==> src/rtl/ps2_rx_if.sv <==
// ps2_rx_if - receive-side handshake between the PS/2 RX engine and the
// controller host interface. The engine is the master (drives the byte and
// status); the controller is the slave and owns rx_en.
interface ps2_rx_if;
  logic       rx_en;
  logic [7:0] rx_data;
  logic       rx_valid;
  logic       rx_parity_err;
  logic       rx_frame_err;
  logic       rx_busy;

  modport master (
    input  rx_en,
    output rx_data, rx_valid, rx_parity_err, rx_frame_err, rx_busy
  );

  modport slave (
    output rx_en,
    input  rx_data, rx_valid, rx_parity_err, rx_frame_err, rx_busy
  );
endinterface

==> src/rtl/ps2_rx.sv <==
// ps2_rx - host-side PS/2 receive engine. Synchronizes and filters the raw
// PS/2 clock, strobes on filtered falling edges and deframes 11-bit
// device-to-host frames (start, 8 data LSB-first, odd parity, stop).
// Optional build macro PS2_RX_TIMEOUT_EN adds a watchdog that aborts a frame
// after TIMEOUT_CYCLES cycles without a falling edge.
module ps2_rx #(
  parameter int FILTER_LEN     = 8,
  parameter int TIMEOUT_CYCLES = 10000
) (
  input  logic     clk,
  input  logic     reset,
  input  logic     ps2_clk_i,
  input  logic     ps2_data_i,
  ps2_rx_if.master rx_if
);
  localparam int FW = $clog2(FILTER_LEN);

  if (FILTER_LEN < 2 || TIMEOUT_CYCLES < 2) begin : g_bad_param
    $error("ps2_rx: FILTER_LEN and TIMEOUT_CYCLES must be >= 2");
  end

  typedef enum logic [1:0] {IDLE, DATA, PARITY, STOP} state_t;

  logic [1:0]    csync_q, csync_d, dsync_q, dsync_d;
  logic          fclk_q, fclk_d, fclk_prev_q, fclk_prev_d, fall_q, fall_d;
  logic [FW-1:0] fcnt_q, fcnt_d;
  state_t        state_q, state_d;
  logic [2:0]    bit_cnt_q, bit_cnt_d;
  logic [7:0]    shreg_q, shreg_d, rx_data_q, rx_data_d;
  logic          par_q, par_d, perr_q, perr_d;
  logic          valid_q, valid_d, ferr_q, ferr_d;
  logic          clk_s, data_s;

  assign clk_s  = csync_q[1];
  assign data_s = dsync_q[1];

  // Input conditioning: 2-FF synchronizers, counter filter and fall strobe.
  // The filter counts consecutive samples that disagree with fclk and only
  // flips fclk on the FILTER_LEN-th one, so shorter glitches are absorbed.
  always_comb begin
    csync_d     = {csync_q[0], ps2_clk_i};
    dsync_d     = {dsync_q[0], ps2_data_i};
    fclk_d      = fclk_q;
    fcnt_d      = '0;
    if (clk_s != fclk_q) begin
      if (fcnt_q == FW'(FILTER_LEN - 1)) fclk_d = clk_s;
      else                               fcnt_d = fcnt_q + 1'b1;
    end
    fclk_prev_d = fclk_q;
    fall_d      = fclk_prev_q & ~fclk_q;
  end

`ifdef PS2_RX_TIMEOUT_EN
  localparam int TW = $clog2(TIMEOUT_CYCLES);
  logic [TW-1:0] wd_q, wd_d;

  // Watchdog: cleared by every fall and while idle, otherwise counts up.
  always_comb begin
    if (fall_q || state_q == IDLE) wd_d = '0;
    else                           wd_d = wd_q + 1'b1;
  end

  // Watchdog register.
  always_ff @(posedge clk) begin
    if (reset) wd_q <= '0;
    else       wd_q <= wd_d;
  end
`endif

  // Deframing FSM: next state, shift register and output pulses.
  always_comb begin
    state_d   = state_q;
    bit_cnt_d = bit_cnt_q;
    shreg_d   = shreg_q;
    par_d     = par_q;
    rx_data_d = rx_data_q;
    perr_d    = perr_q;
    valid_d   = 1'b0;
    ferr_d    = 1'b0;
    case (state_q)
      IDLE: if (fall_q && !data_s) begin
        state_d   = DATA;
        bit_cnt_d = '0;
      end
      DATA: if (fall_q) begin
        shreg_d   = {data_s, shreg_q[7:1]};
        bit_cnt_d = bit_cnt_q + 3'd1;
        if (bit_cnt_q == 3'd7) state_d = PARITY;
      end
      PARITY: if (fall_q) begin
        par_d   = data_s;
        state_d = STOP;
      end
      STOP: if (fall_q) begin
        state_d = IDLE;
        if (data_s) begin
          rx_data_d = shreg_q;
          perr_d    = ~(^shreg_q ^ par_q);
          valid_d   = 1'b1;
        end else begin
          ferr_d    = 1'b1;
        end
      end
      default: state_d = IDLE;
    endcase
`ifdef PS2_RX_TIMEOUT_EN
    // A fall in the same cycle restarts the watchdog, so it wins.
    if (state_q != IDLE && !fall_q && wd_q == TW'(TIMEOUT_CYCLES - 1)) begin
      state_d = IDLE;
      ferr_d  = 1'b1;
    end
`endif
    // Disabled receiver discards the frame silently, even in a STOP fall.
    if (!rx_if.rx_en) begin
      state_d   = IDLE;
      valid_d   = 1'b0;
      ferr_d    = 1'b0;
      rx_data_d = rx_data_q;
      perr_d    = perr_q;
    end
  end

  // State register; synchronizers and filter idle high (released bus).
  always_ff @(posedge clk) begin
    if (reset) begin
      csync_q     <= 2'b11;
      dsync_q     <= 2'b11;
      fclk_q      <= 1'b1;
      fclk_prev_q <= 1'b1;
      fcnt_q      <= '0;
      fall_q      <= 1'b0;
      state_q     <= IDLE;
      bit_cnt_q   <= '0;
      shreg_q     <= '0;
      par_q       <= 1'b0;
      rx_data_q   <= '0;
      perr_q      <= 1'b0;
      valid_q     <= 1'b0;
      ferr_q      <= 1'b0;
    end else begin
      csync_q     <= csync_d;
      dsync_q     <= dsync_d;
      fclk_q      <= fclk_d;
      fclk_prev_q <= fclk_prev_d;
      fcnt_q      <= fcnt_d;
      fall_q      <= fall_d;
      state_q     <= state_d;
      bit_cnt_q   <= bit_cnt_d;
      shreg_q     <= shreg_d;
      par_q       <= par_d;
      rx_data_q   <= rx_data_d;
      perr_q      <= perr_d;
      valid_q     <= valid_d;
      ferr_q      <= ferr_d;
    end
  end

  assign rx_if.rx_data       = rx_data_q;
  assign rx_if.rx_valid      = valid_q;
  assign rx_if.rx_parity_err = perr_q;
  assign rx_if.rx_frame_err  = ferr_q;
  assign rx_if.rx_busy       = (state_q != IDLE);
endmodule

==> src/flat_wrapper.sv <==
// flat-port wrapper written by rule: the top's interface ports become plain ports
module ps2_rx_flat 
#(
  parameter int FILTER_LEN     = 8,
  parameter int TIMEOUT_CYCLES = 10000
)
  (clk, reset, ps2_clk_i, ps2_data_i, rx_if_rx_en, rx_if_rx_data, rx_if_rx_valid, rx_if_rx_parity_err, rx_if_rx_frame_err, rx_if_rx_busy);
  ps2_rx_if rx_if_i ();
  input  logic clk;
  input  logic reset;
  input  logic ps2_clk_i;
  input  logic ps2_data_i;
  input wire logic [$bits(rx_if_i.rx_en)-1:0] rx_if_rx_en;
  output wire logic [$bits(rx_if_i.rx_data)-1:0] rx_if_rx_data;
  output wire logic [$bits(rx_if_i.rx_valid)-1:0] rx_if_rx_valid;
  output wire logic [$bits(rx_if_i.rx_parity_err)-1:0] rx_if_rx_parity_err;
  output wire logic [$bits(rx_if_i.rx_frame_err)-1:0] rx_if_rx_frame_err;
  output wire logic [$bits(rx_if_i.rx_busy)-1:0] rx_if_rx_busy;
  assign rx_if_i.rx_en = rx_if_rx_en;
  assign rx_if_rx_data = rx_if_i.rx_data;
  assign rx_if_rx_valid = rx_if_i.rx_valid;
  assign rx_if_rx_parity_err = rx_if_i.rx_parity_err;
  assign rx_if_rx_frame_err = rx_if_i.rx_frame_err;
  assign rx_if_rx_busy = rx_if_i.rx_busy;
  ps2_rx #(.FILTER_LEN(FILTER_LEN), .TIMEOUT_CYCLES(TIMEOUT_CYCLES)) u_core (.clk(clk), .reset(reset), .ps2_clk_i(ps2_clk_i), .ps2_data_i(ps2_data_i), .rx_if(rx_if_i));
endmodule
==> config.mk <==
export PLATFORM = asap7
export DESIGN_NAME = ps2_rx_flat
export DESIGN_NICKNAME = d
export VERILOG_FILES = /design/src/rtl/ps2_rx_if.sv /design/src/rtl/ps2_rx.sv /design/src/flat_wrapper.sv
export SDC_FILE = /design/constraint.sdc
export NUM_CORES = 1
export LEC_CHECK = 0
export ABC_AREA = 1
export BUFFER_PORTS_ARGS = -buffer_cell BUFx2_ASAP7_75t_R
export CORE_MARGIN = 2.5
export CORE_UTILIZATION = 34
export CORNER = WC
export DETAILED_ROUTE_END_ITERATION = 12
export PLACE_DENSITY = 0.64
export SYNTH_ARGS = -nofsm -noshare
export SYNTH_HDL_FRONTEND = slang
export SYNTH_SLANG_ARGS = --single-unit
==> constraint.sdc <==
# times in ps, capacitances in fF
create_clock -name clk -period 415 [get_ports clk]
set_input_delay 20.75 -clock clk [delete_from_list [all_inputs] [get_ports clk]]
set_output_delay 20.75 -clock clk [all_outputs]
set_load 2 [all_outputs]
==> results by group, run 1 <==
Route
  – DRT antenna net count: 0
  – Starting DRT DRC Count: 17
  – Vias: 1332
  – Vias per inst: 5.14
  – DRT Wirelength: 334 µm
  – Residual DRC count: 0
  – WL per Instance: between 1 and 1.5 µm
  – DR pass1 iterations: 3

Logic synthesis
  – Synth Cell Area: 23.8 µm²
  – Yosys warnings: 1
  – Synth Register Bits: 35
  – Post-synth top area share: 0.428
  – Cell taking the most area after synthesis: DFFHQNx1
  – Distinct cells, synth: 27
  – Avg Inst Size Synth: 0.133 µm²
  – Syn Nets: 184
  – Synth top area cells: DFFHQNx1, OA21x2, NAND2x1
  – Mapped Cells: 179
  – Post-synthesis sequential area ratio: 0.428

Global routing
  – First-pass GRT wire length: roughly 570 µm
  – Vias in the first global route: approximately 1.3k
  – Total grt overflow: 0
  – M3 Usage GRT: 0.0392
  – Largest net degree at the start of global routing: 19
  – Busiest grt layer: M2
  – All-layer global routing usage: 0.0242
  – M4 Use GR: 0.0137
  – GRT M2 Usage: 0.0579

Worst setup path
  – Crit path max-delay family: simple AND/OR/NAND/NOR gates
  – WP data arrival: 424 ps
  – Crit path cell chain: NOR2x2 -> AND2x4 -> NAND3x2 -> OA211x2
  – Crit-path max FO: 18
  – Critical Path RT: 471 ps
  – WS Path Type: reg -> reg
  – Startpoint types: flip-flop
  – Worst setup EP type: flip-flop
  – Buf+Inv Stages, Crit Path: 0
  – Crit-path slowest cell: DFFHQNx1
  – Crit-path max cell delay: between 100 and 150 ps

Hold path
  – Hold Path Class: in -> reg

Die
  – Row cnt: 30
  – Ports: 17
  – Vert. Die Dim: between 10 and 15 µm
  – Total die area: 179 µm²
  – Initial Util: 0.354
  – Core Area: 67.4 µm²
  – Die width: about 13 µm

Clock network
  – Sink Count: 35
  – Worst-Skew Late Latency: 79 ps
  – CTS resizes: 0
  – TritonCTS buffer count: 5
  – Clk slew on worst S/H paths: between 50 and 60 ps
  – Max Root-Sink Buffers: 2
  – CTS tree: built
  – # hold bufs at CTS: 8
  – Post-CTS setup buffers: 0
  – Root Buffer: BUFx2
  – Number of H-tree levels: 2

STA
  – Slew Viols, Final: 0
  – Slew headroom: 0.579
  – Worst-margin pin slew: 135 ps
  – Setup TNS: 0 ps
  – RSZ-0062 raised after global routing: no
  – Final Critical Period: 369 ps
  – Fin crit share: 0.888
  – Max Clk Rate: approximately 2.7 GHz
  – Hold slack: between 2 and 2.5 ps
  – Final setup fails: 0
  – Final Hold Viols: 0
  – Clk_skew: approximately 8.4 ps

Final layout
  – Leading cell type in the layout, fill and taps excluded: DFFHQNx1
  – Area Overhead vs Synth: 11.3%
  – Final Instance Count excl. Fillers: about 260
  – Nets: 203
  – Share of cells above drive strength 1: 0.392
  – Diode count: 0
  – Commonest non-fill, non-tap cells in the layout: DFFHQNx1, BUFx2, INVx1

Placed design
  – Placed cells: 243
  – GP Congestion: 0.534
  – Post-DP HPWL: 254 µm
  – Port-buffer cells: 16

Power
  – Int Power: 0.110 mW
  – Leakage: between 300 and 400 nW
  – Pwr dens: 5310 mW/mm²
  – VDD IR max: 1660 µV
  – Flop pwr share: 0.559
  – Power Total: 0.141 mW
  – Switching share of total power: 0.214
  – Clock share of power: 0.412
  – P_sw: 0.0301 mW
  – Comb pwr share: 0.029

Outcome
  – Status: finished clean

Job
  – Max-cap violations: 0
-- area by class of cell --
cell class / count / area (µm²)
Tap cell: 60 / 1.75
Multi-Input combinational cell: 96 / 10.2
Inverter: 33 / 1.49
Fill cell: 363 / 40.8
Clock buffer: 6 / 0.802
Sequential cell: 35 / 10.2
Clock inverter: 2 / 0.146
Timing Repair Buffer: 27 / 1.97
-- power groups by stage --
stage	combinational (mW)	clock [mW]	sequential (mW)
6_report	0.00412	0.0580	0.0787
5_1_grt	0.00443	0.0618	0.0788
4_1_cts	0.00417	0.0590	0.0787
3_5_place_dp	0.00321	0	0.0821
3_3_place_gp	0.00319	0	0.0821
2_1_floorplan	0.00221	0	0.0821
-- state kept, by name (all words and copies together) (netlist names) --
signal	count
u_core.par_q	1
u_core.fcnt_q	3
u_core.shreg_q	8
u_core.rx_if.rx_parity_err	1
u_core.rx_if.rx_frame_err	1
u_core.rx_if.rx_valid	1
u_core.bit_cnt_q	3
u_core.state_q	2
u_core.csync_q	2
u_core.fall_q	1
u_core.fclk_prev_q	1
u_core.rx_if.rx_data	8
u_core.dsync_q	2
u_core.fclk_prev_d	1
-- logic make-up after synthesis --
kind of cell | after synthesis | share of synthesized area
buffers and inverters | 48 | 0.146
AOI/OAI and AO/OA | 47 | 0.215
and+or+nand+nor | 45 | 0.185
DFF | 35 | 0.428
xor gates and xnor gates | 4 | 0.0269
-- cells in the mapped netlist --
library cell and n:
AO21x1 6, BUFx4f 1, OR2x2 2, INVx3 1, XNOR2x2 2, NOR3x1 1
NAND3x2 1, INVx2 1, NAND2x1 22, XOR2x2 2, AND2x4 1, INVx1 31
AND2x2 3, BUFx6f 9, NOR2x2 1, OA211x2 10, BUFx2 4, NOR2x1 8
AND3x1 4, AOI21x1 6, OA21x2 19, OR3x1 1, NAND3x1 1, OAI21x1 5
AOI221x1 1, DFFHQNx1 35, BUFx12f 1
-- metal layers --
layer  share of wire  vias to the layer above  wire (µm)
M6                 0                        0          0
M5             0.021                        0          7
M3              0.41                       30        136
M4             0.081                       11         27
M2              0.49                      699        163
M1                 -                      592          -
M7                 0                        -          0
-- metrics by stage --
step	utilization	instance area, µm²	worst slack [ps]
6_report	0.394	26.5	46.3
5_1_grt	0.394	26.5	31.6
4_1_cts	0.394	26.5	44.3
3_5_place_dp	0.371	25.0	55.6
3_3_place_gp	0.371	25.0	61.0
2_1_floorplan	-	23.8	71.7
-- worst min-delay path, cell delays in order --
cell and delay [ps]:
BUFx2 28, AND2x2 36, AND3x1 25
-- final timing paths --
kind	slack [ps]	startpoint	cells after the start	endpoint
setup / recovery	46	u_core.state_q[1]	4	u_core.rx_if.rx_data[7]
hold / removal	2	rx_if_rx_en	3	u_core.rx_if.rx_frame_err
setup reg to reg	46	u_core.state_q[1]	4	u_core.rx_if.rx_data[7]
hold reg to reg	65	u_core.fclk_prev_q	1	u_core.fall_q
Power figures use the tool's default switching activity.
==> inputs of run 2 (changes only) <==
--- a/config.mk
+++ b/config.mk
@@ -5,13 +5,12 @@
 export SDC_FILE = /design/constraint.sdc
 export NUM_CORES = 1
 export LEC_CHECK = 0
-export ABC_AREA = 1
-export BUFFER_PORTS_ARGS = -buffer_cell BUFx2_ASAP7_75t_R
 export CORE_MARGIN = 2.5
 export CORE_UTILIZATION = 34
 export CORNER = WC
 export DETAILED_ROUTE_END_ITERATION = 12
-export PLACE_DENSITY = 0.64
+export DONT_BUFFER_PORTS = 1
+export PLACE_DENSITY = 0.61
 export SYNTH_ARGS = -nofsm -noshare
 export SYNTH_HDL_FRONTEND = slang
 export SYNTH_SLANG_ARGS = --single-unit
==> run 2 against run 1 <==
Worst hold slack improved by 6.6 ps. Worst setup slack got worse by 23 ps. Sequential cell count did not move. Cell area fell by 7.4%. Routed wire length rose by 5.4%. Sequential share of layout area rose by 3.1 points. Clock skew rose by 0.098 ps. Die area fell by 1.2%. Clock power fell by 18%.
==> results by group, run 2 <==
Logic synthesis
  – Yosys warnings: 1
  – Most frequent cells after synthesis: DFFHQNx1, NAND2x1, INVx1
  – Avg Inst Size Synth: 0.133 µm²
  – Adder-cell share of the synthesized area: 0
  – Synth Register Bits: 35
  – Simple-Gate Fraction of Synth Area: 0.193
  – Post-synthesis sequential area ratio: 0.437
  – Syn Nets: 181
  – Xor/xnor share of the synthesized area: 0.0699
  – Synth async-reset ratio: 0
  – Synth top area cells: DFFHQNx1, OA211x2, NAND2x1
  – Mapped Cells: 176
  – Post-synth top area share: 0.437
  – Main combinational cell family by area after synthesis: simple AND/OR/NAND/NOR gates
  – Compound-Gate Fraction of Synth Area: 0.150
  – Synth Cell Area: 23.4 µm²
  – Primary FF master, synth: DFFHQNx1
  – Distinct cells, synth: 28
  – Count leader, synth: DFFHQNx1
  – Cell taking the most area after synthesis: DFFHQNx1

Power
  – VDD IR max: 1320 µV
  – Pwr dens: roughly 5300 mW/mm²
  – Flop pwr share: 0.603
  – Clock share of power: 0.366
  – Int Power: 0.0999 mW
  – Power Total: 0.131 mW
  – Switching share of total power: 0.232
  – Comb pwr share: 0.030
  – Leakage: 309 nW
  – P_sw: between 0.03 and 0.04 mW

Die
  – Initial Util: 0.364
  – Core Area: between 60 and 70 µm²
  – Vert. Die Dim: 13.3 µm
  – Die width: 13.3 µm
  – Total die area: 177 µm²
  – Ports: 17
  – Row cnt: 29

Worst setup path
  – Crit-path slowest cell: DFFHQNx1
  – R2R setup slack: ~23 ps
  – Most Frequent Cell on Critical Path: OR3x1
  – R2R depth: 4
  – Critical Path RT: 473 ps
  – Worst setup EP type: flip-flop
  – Worst R2R End: u_core.bit_cnt_q[1]
  – Crit-path max cell delay: 135 ps
  – Startpoint types: flip-flop
  – Crit Reg-Reg Startpoint: u_core.state_q[1]
  – Crit path cell chain: INVx1 -> OR3x1 -> OR3x1 -> AOI21x1
  – Crit-path max FO: 12
  – WP data arrival: 450 ps
  – WS Path Type: reg -> reg

Clock network
  – Root Buffer: BUFx2
  – Sink Count: 35
  – Clk slew on worst S/H paths: 56 ps
  – TritonCTS buffer count: 5
  – CTS tree: built
  – Number of H-tree levels: 2
  – Worst-Skew Late Latency: 79 ps
  – Max Root-Sink Buffers: 2

Final layout
  – Nets: 177
  – Fillers: about 330
  – Share of cells above drive strength 1: 0.370
  – Commonest non-fill, non-tap cells in the layout: DFFHQNx1, NAND2x1, INVx1
  – Area Overhead vs Synth: 5.11%
  – Fin util: 0.382
  – Leading cell type in the layout, fill and taps excluded: DFFHQNx1
  – Diode count: 0

Global routing
  – All-layer global routing usage: 0.0261
  – First-pass GRT wire length: 595 µm
  – Total grt overflow: 0
  – Largest net degree at the start of global routing: 29
  – Vias in the first global route: 1290

STA
  – RSZ-0062 raised after global routing: no
  – Fin crit share: 0.945
  – Clk_skew: about 8.5 ps
  – Final setup fails: 0
  – Hold slack: 9.09 ps
  – Final Critical Period: 392 ps
  – Slew headroom: 0.203
  – Slew Viols, Final: 0
  – Setup TNS: 0 ps
  – Final Hold Viols: 0
  – Max Clk Rate: 2.55 GHz
  – Worst-margin pin slew: 255 ps

Placed design
  – Post-DP HPWL: 253 µm
  – Port-buffer cells: 0
  – GP Congestion: slightly below 0.5

Route
  – DRT Wirelength: 352 µm
  – WL per Instance: 1.52 µm
  – DRT antenna net count: 0
  – M4 Routed Length: 22 µm
  – Starting DRT DRC Count: 34
  – M2 wire length: 141 µm
  – Vias: around 1.3k
  – DR pass1 iterations: 3
  – Vias per inst: 5.54
  – Residual DRC count: 0
  – Routed M3 length: 178 µm

Outcome
  – Status: finished clean

Hold path
  – Worst Hold End: u_core.rx_if.rx_valid
  – Hold Path Depth: 3
  – Hold Path Class: in -> reg
  – Hold Startpoint: rx_if_rx_en

Job
  – Max-cap violations: 0
run 2: cell types whose count changed in the layout (fill, tap and decap cells not counted), sizes merged, moves of 4 or more:
cell   delta
OA21     -18
BUF      -11
OA211    +11
INV       -9
NOR2      -7
AOI21     -5
NAND2     +5
OR3       +5
OAI21     -4
XNOR2     +4
run 2: power by group through the flow:
stage          Sequential (mW)  Combinational (mW)  Clock [mW]
3_5_place_dp            0.0822             0.00214           0
4_1_cts                 0.0788             0.00398      0.0483
6_report                0.0788             0.00394      0.0478
5_1_grt                 0.0788             0.00424      0.0504
2_1_floorplan           0.0821             0.00212           0
3_3_place_gp            0.0822             0.00209           0
run 2: logic make-up after synthesis:
logic type      Yosys count
xor+xnor                 10
simple gates             49
buf+inv                  51
flops                    35
compound gates           31
run 2: worst max-delay path by stage:
stage	start	endpoint	slack [ps]
2_1_floorplan	u_core.state_q[1]	u_core.rx_if.rx_data[6]	51
3_3_place_gp	u_core.state_q[1]	u_core.bit_cnt_q[1]	50
3_5_place_dp	u_core.state_q[1]	u_core.bit_cnt_q[1]	35
4_1_cts	u_core.state_q[1]	u_core.bit_cnt_q[1]	24
5_1_grt	u_core.state_q[1]	u_core.bit_cnt_q[1]	10
6_report	u_core.state_q[1]	u_core.bit_cnt_q[1]	23
run 2: per-layer routing:
metal | part of all wire | GRT usage
M7 | 0 | 0
M6 | 0 | 0
M5 | 0.028 | 0.0102
M4 | 0.063 | 0.0124
M3 | 0.51 | 0.0540
M2 | 0.40 | 0.0502
run 2: what timing repair did:
item | CTS | global route
gates resized for setup | 0 | 0
setup endpoints to repair | 0 | 0
hold buffers | 14 | 0
endpoints found under the hold margin | 8 | 0
setup buffers | 0 | 0
run 2: final cells by class:
type	instances	area, µm²	share of cell area
clock inverter	2	0.175	0.00712
clock buffer	6	0.569	0.0231
sequential	35	10.2	0.415
inverter	24	1.09	0.0445
multi-input combinational	90	9.65	0.393
timing repair buffer	16	1.18	0.0481
tap	58	1.69	0.0688
run 2: critical path, delay by kind of cell (launching register included):
kind                   cells  cell delay (ps)
AOI/OAI and AO/OA          1               20
buffers and inverters      1               49
DFF                        1              135
and+or+nand+nor            2              163
run 2: metrics by stage:
step	std cells	cell area [µm²]	setup WS [ps]
finish	231	24.6	23.0
CTS	231	24.6	24.3
floorplan	176	23.4	51.0
global route	231	24.6	9.95
detailed placement	209	22.8	35.0
global placement	209	22.8	49.9
==> inputs of run 3 (changes only) <==
--- a/config.mk
+++ b/config.mk
@@ -5,9 +5,11 @@
 export SDC_FILE = /design/constraint.sdc
 export NUM_CORES = 1
 export LEC_CHECK = 0
+export ABC_AREA = 1
 export CORE_MARGIN = 2.5
 export CORE_UTILIZATION = 34
 export CORNER = WC
+export CTS_CLUSTER_DIAMETER = 15
 export DETAILED_ROUTE_END_ITERATION = 12
 export DONT_BUFFER_PORTS = 1
 export PLACE_DENSITY = 0.61
==> run 3 against run 2 <==
Non-clock buffer count shrank 2. Register-to-register slack gained 15 ps. Sequential power is essentially flat. Sequential share of layout area shrank 1.2 points. Critical path depth grew 2. Final cell count grew 6.1%. Highest routed layer unchanged.
==> results by group, run 3 (synthesized netlist as in run 1, its figures left out) <==
Outcome
  – Status: finished clean

Clock network
  – Number of H-tree levels: 2
  – Post-CTS setup buffers: 0
  – Sink Count: 35
  – # hold bufs at CTS: 11
  – Max Root-Sink Buffers: 2
  – Root Buffer: BUFx2
  – CTS resizes: 0
  – CTS tree: built
  – Clk slew on worst S/H paths: 49 ps
  – Worst-Skew Late Latency: between 70 and 80 ps
  – TritonCTS buffer count: 5

Power
  – Flop pwr share: 0.616
  – Switching share of total power: 0.209
  – VDD IR max: 1420 µV
  – Comb pwr share: 0.029
  – Clock share of power: 0.355
  – Leakage: about 320 nW
  – Int Power: between 0.1 and 0.15 mW
  – Pwr dens: between 5000 and 6000 mW/mm²
  – P_sw: 0.0267 mW

Worst setup path
  – Worst R2R End: u_core.rx_if.rx_parity_err
  – Crit Reg-Reg Startpoint: u_core.state_q[1]
  – Worst setup EP type: flip-flop
  – Crit-path max FO: 18
  – R2R depth: 6
  – Critical Path Start: u_core.state_q[1]
  – Critical Path RT: roughly 480 ps
  – WP data arrival: 440 ps
  – WS Path Type: reg -> reg
  – CP Capture Point: u_core.rx_if.rx_parity_err
  – R2R setup slack: 38 ps
  – Startpoint types: flip-flop

Die
  – Vert. Die Dim: 13.4 µm
  – Row cnt: 30
  – Core Area: 67.4 µm²
  – Die width: 13.4 µm
  – Total die area: 179 µm²
  – Ports: 17
  – Initial Util: 0.354

Placed design
  – Port-buffer cells: 0
  – GP Congestion: 0.512
  – Post-DP HPWL: 247 µm
  – Dpl ws: 55.3 ps
  – Placed Area: 23.8 µm²
  – Placed cells: between 200 and 250

Final layout
  – Commonest non-fill, non-tap cells in the layout: DFFHQNx1, INVx1, NAND2x1
  – Diode count: 0
  – Final Instance Count excl. Fillers: 245
  – Leading cell type in the layout, fill and taps excluded: DFFHQNx1
  – Area Overhead vs Synth: 6.18%
  – Nets: 190
  – Post-route cell area: 25.3 µm²
  – Share of cells above drive strength 1: 0.346

STA
  – Fin crit share: 0.908
  – Fin worst setup slack: about 38 ps
  – Final setup fails: 0
  – RSZ-0062 raised after global routing: no
  – Slew headroom: 0.458
  – Clk_skew: ~7.7 ps
  – Setup TNS: 0 ps
  – Final Hold Viols: 0
  – Slew Viols, Final: 0
  – Final Critical Period: 377 ps
  – Max Clk Rate: 2.65 GHz
  – Worst-margin pin slew: 173 ps

Route
  – DR pass1 iterations: 4
  – Vias per inst: 5.35
  – DRT Wirelength: between 300 and 400 µm
  – Residual DRC count: 0
  – WL per Instance: 1.36 µm
  – DRT antenna net count: 0
  – Starting DRT DRC Count: 25
  – Vias: about 1.3k

Job
  – Max-cap violations: 0

Global routing
  – Largest net degree at the start of global routing: 20
  – Vias in the first global route: 1251
  – First-pass GRT wire length: 555 µm
  – Total grt overflow: 0
  – All-layer global routing usage: 0.0243

Hold path
  – Hold Startpoint: rx_if_rx_en
  – Hold Path Class: in -> reg
[run 3: cell count changes in the layout (fill, tap and decap cells not counted), sizes merged, moves of 4 or more]
cell   previous run  this run
OA21              1        19
OA211            21        10
INV              26        33
NOR2              2         9
AOI21             1         6
NAND2            27        22
OR3               6         1
OAI21             1         5
XNOR2             6         2
[run 3: layout make-up]
type	count	area (µm²)
Clock buffer	7	0.685
Tap cell	60	1.75
Sequential cell	35	10.2
Inverter	33	1.49
Timing Repair Buffer	14	1.02
Fill cell	335	42.0
Multi-Input combinational cell	96	10.2
[run 3: metal layers]
metal	routed length, µm	track usage	up-vias
M7	0	0	-
M6	0	0	0
M5	14	0.0122	0
M4	22	0.0115	11
M3	141	0.0426	41
M2	154	0.0533	694
M1	-	-	565
[run 3: power groups by stage]
stage	logic [mW]	registers (mW)	clock network (mW)
after floorplan	0.00221	0.0821	0
after global placement	0.00231	0.0821	0
after detailed placement	0.00231	0.0821	0
after CTS	0.00372	0.0787	0.0467
after global routing	0.00391	0.0787	0.0492
final	0.00366	0.0787	0.0454
[run 3: worst min path at each step]
stage	to	slack, ps	cells after the start
CTS	u_core.rx_if.rx_valid	4	3
global route	u_core.rx_if.rx_valid	0.4	3
floorplan	u_core.bit_cnt_q[1]	17	1
global placement	u_core.bit_cnt_q[1]	19	1
detailed placement	u_core.bit_cnt_q[1]	19	1
finish	u_core.rx_if.rx_valid	5	3
[run 3: critical path, cell delays in order (launching register included)]
cell and delay, ps:
DFFHQNx1 132, NOR2x2 40, AND2x4 41, NAND3x2 63, AOI21x1 35, AOI21x1 22
BUFx2 28
[run 3: through the flow]
stage / power [mW] / hold WS, ps / util
global placement: 0.0844 / 19.5 / 0.354
detailed placement: 0.0845 / 19.1 / 0.354
global route: 0.132 / 0.442 / 0.376
floorplan: 0.0843 / 17.3 / -
finish: 0.128 / 5.38 / 0.376
CTS: 0.129 / 3.75 / 0.376
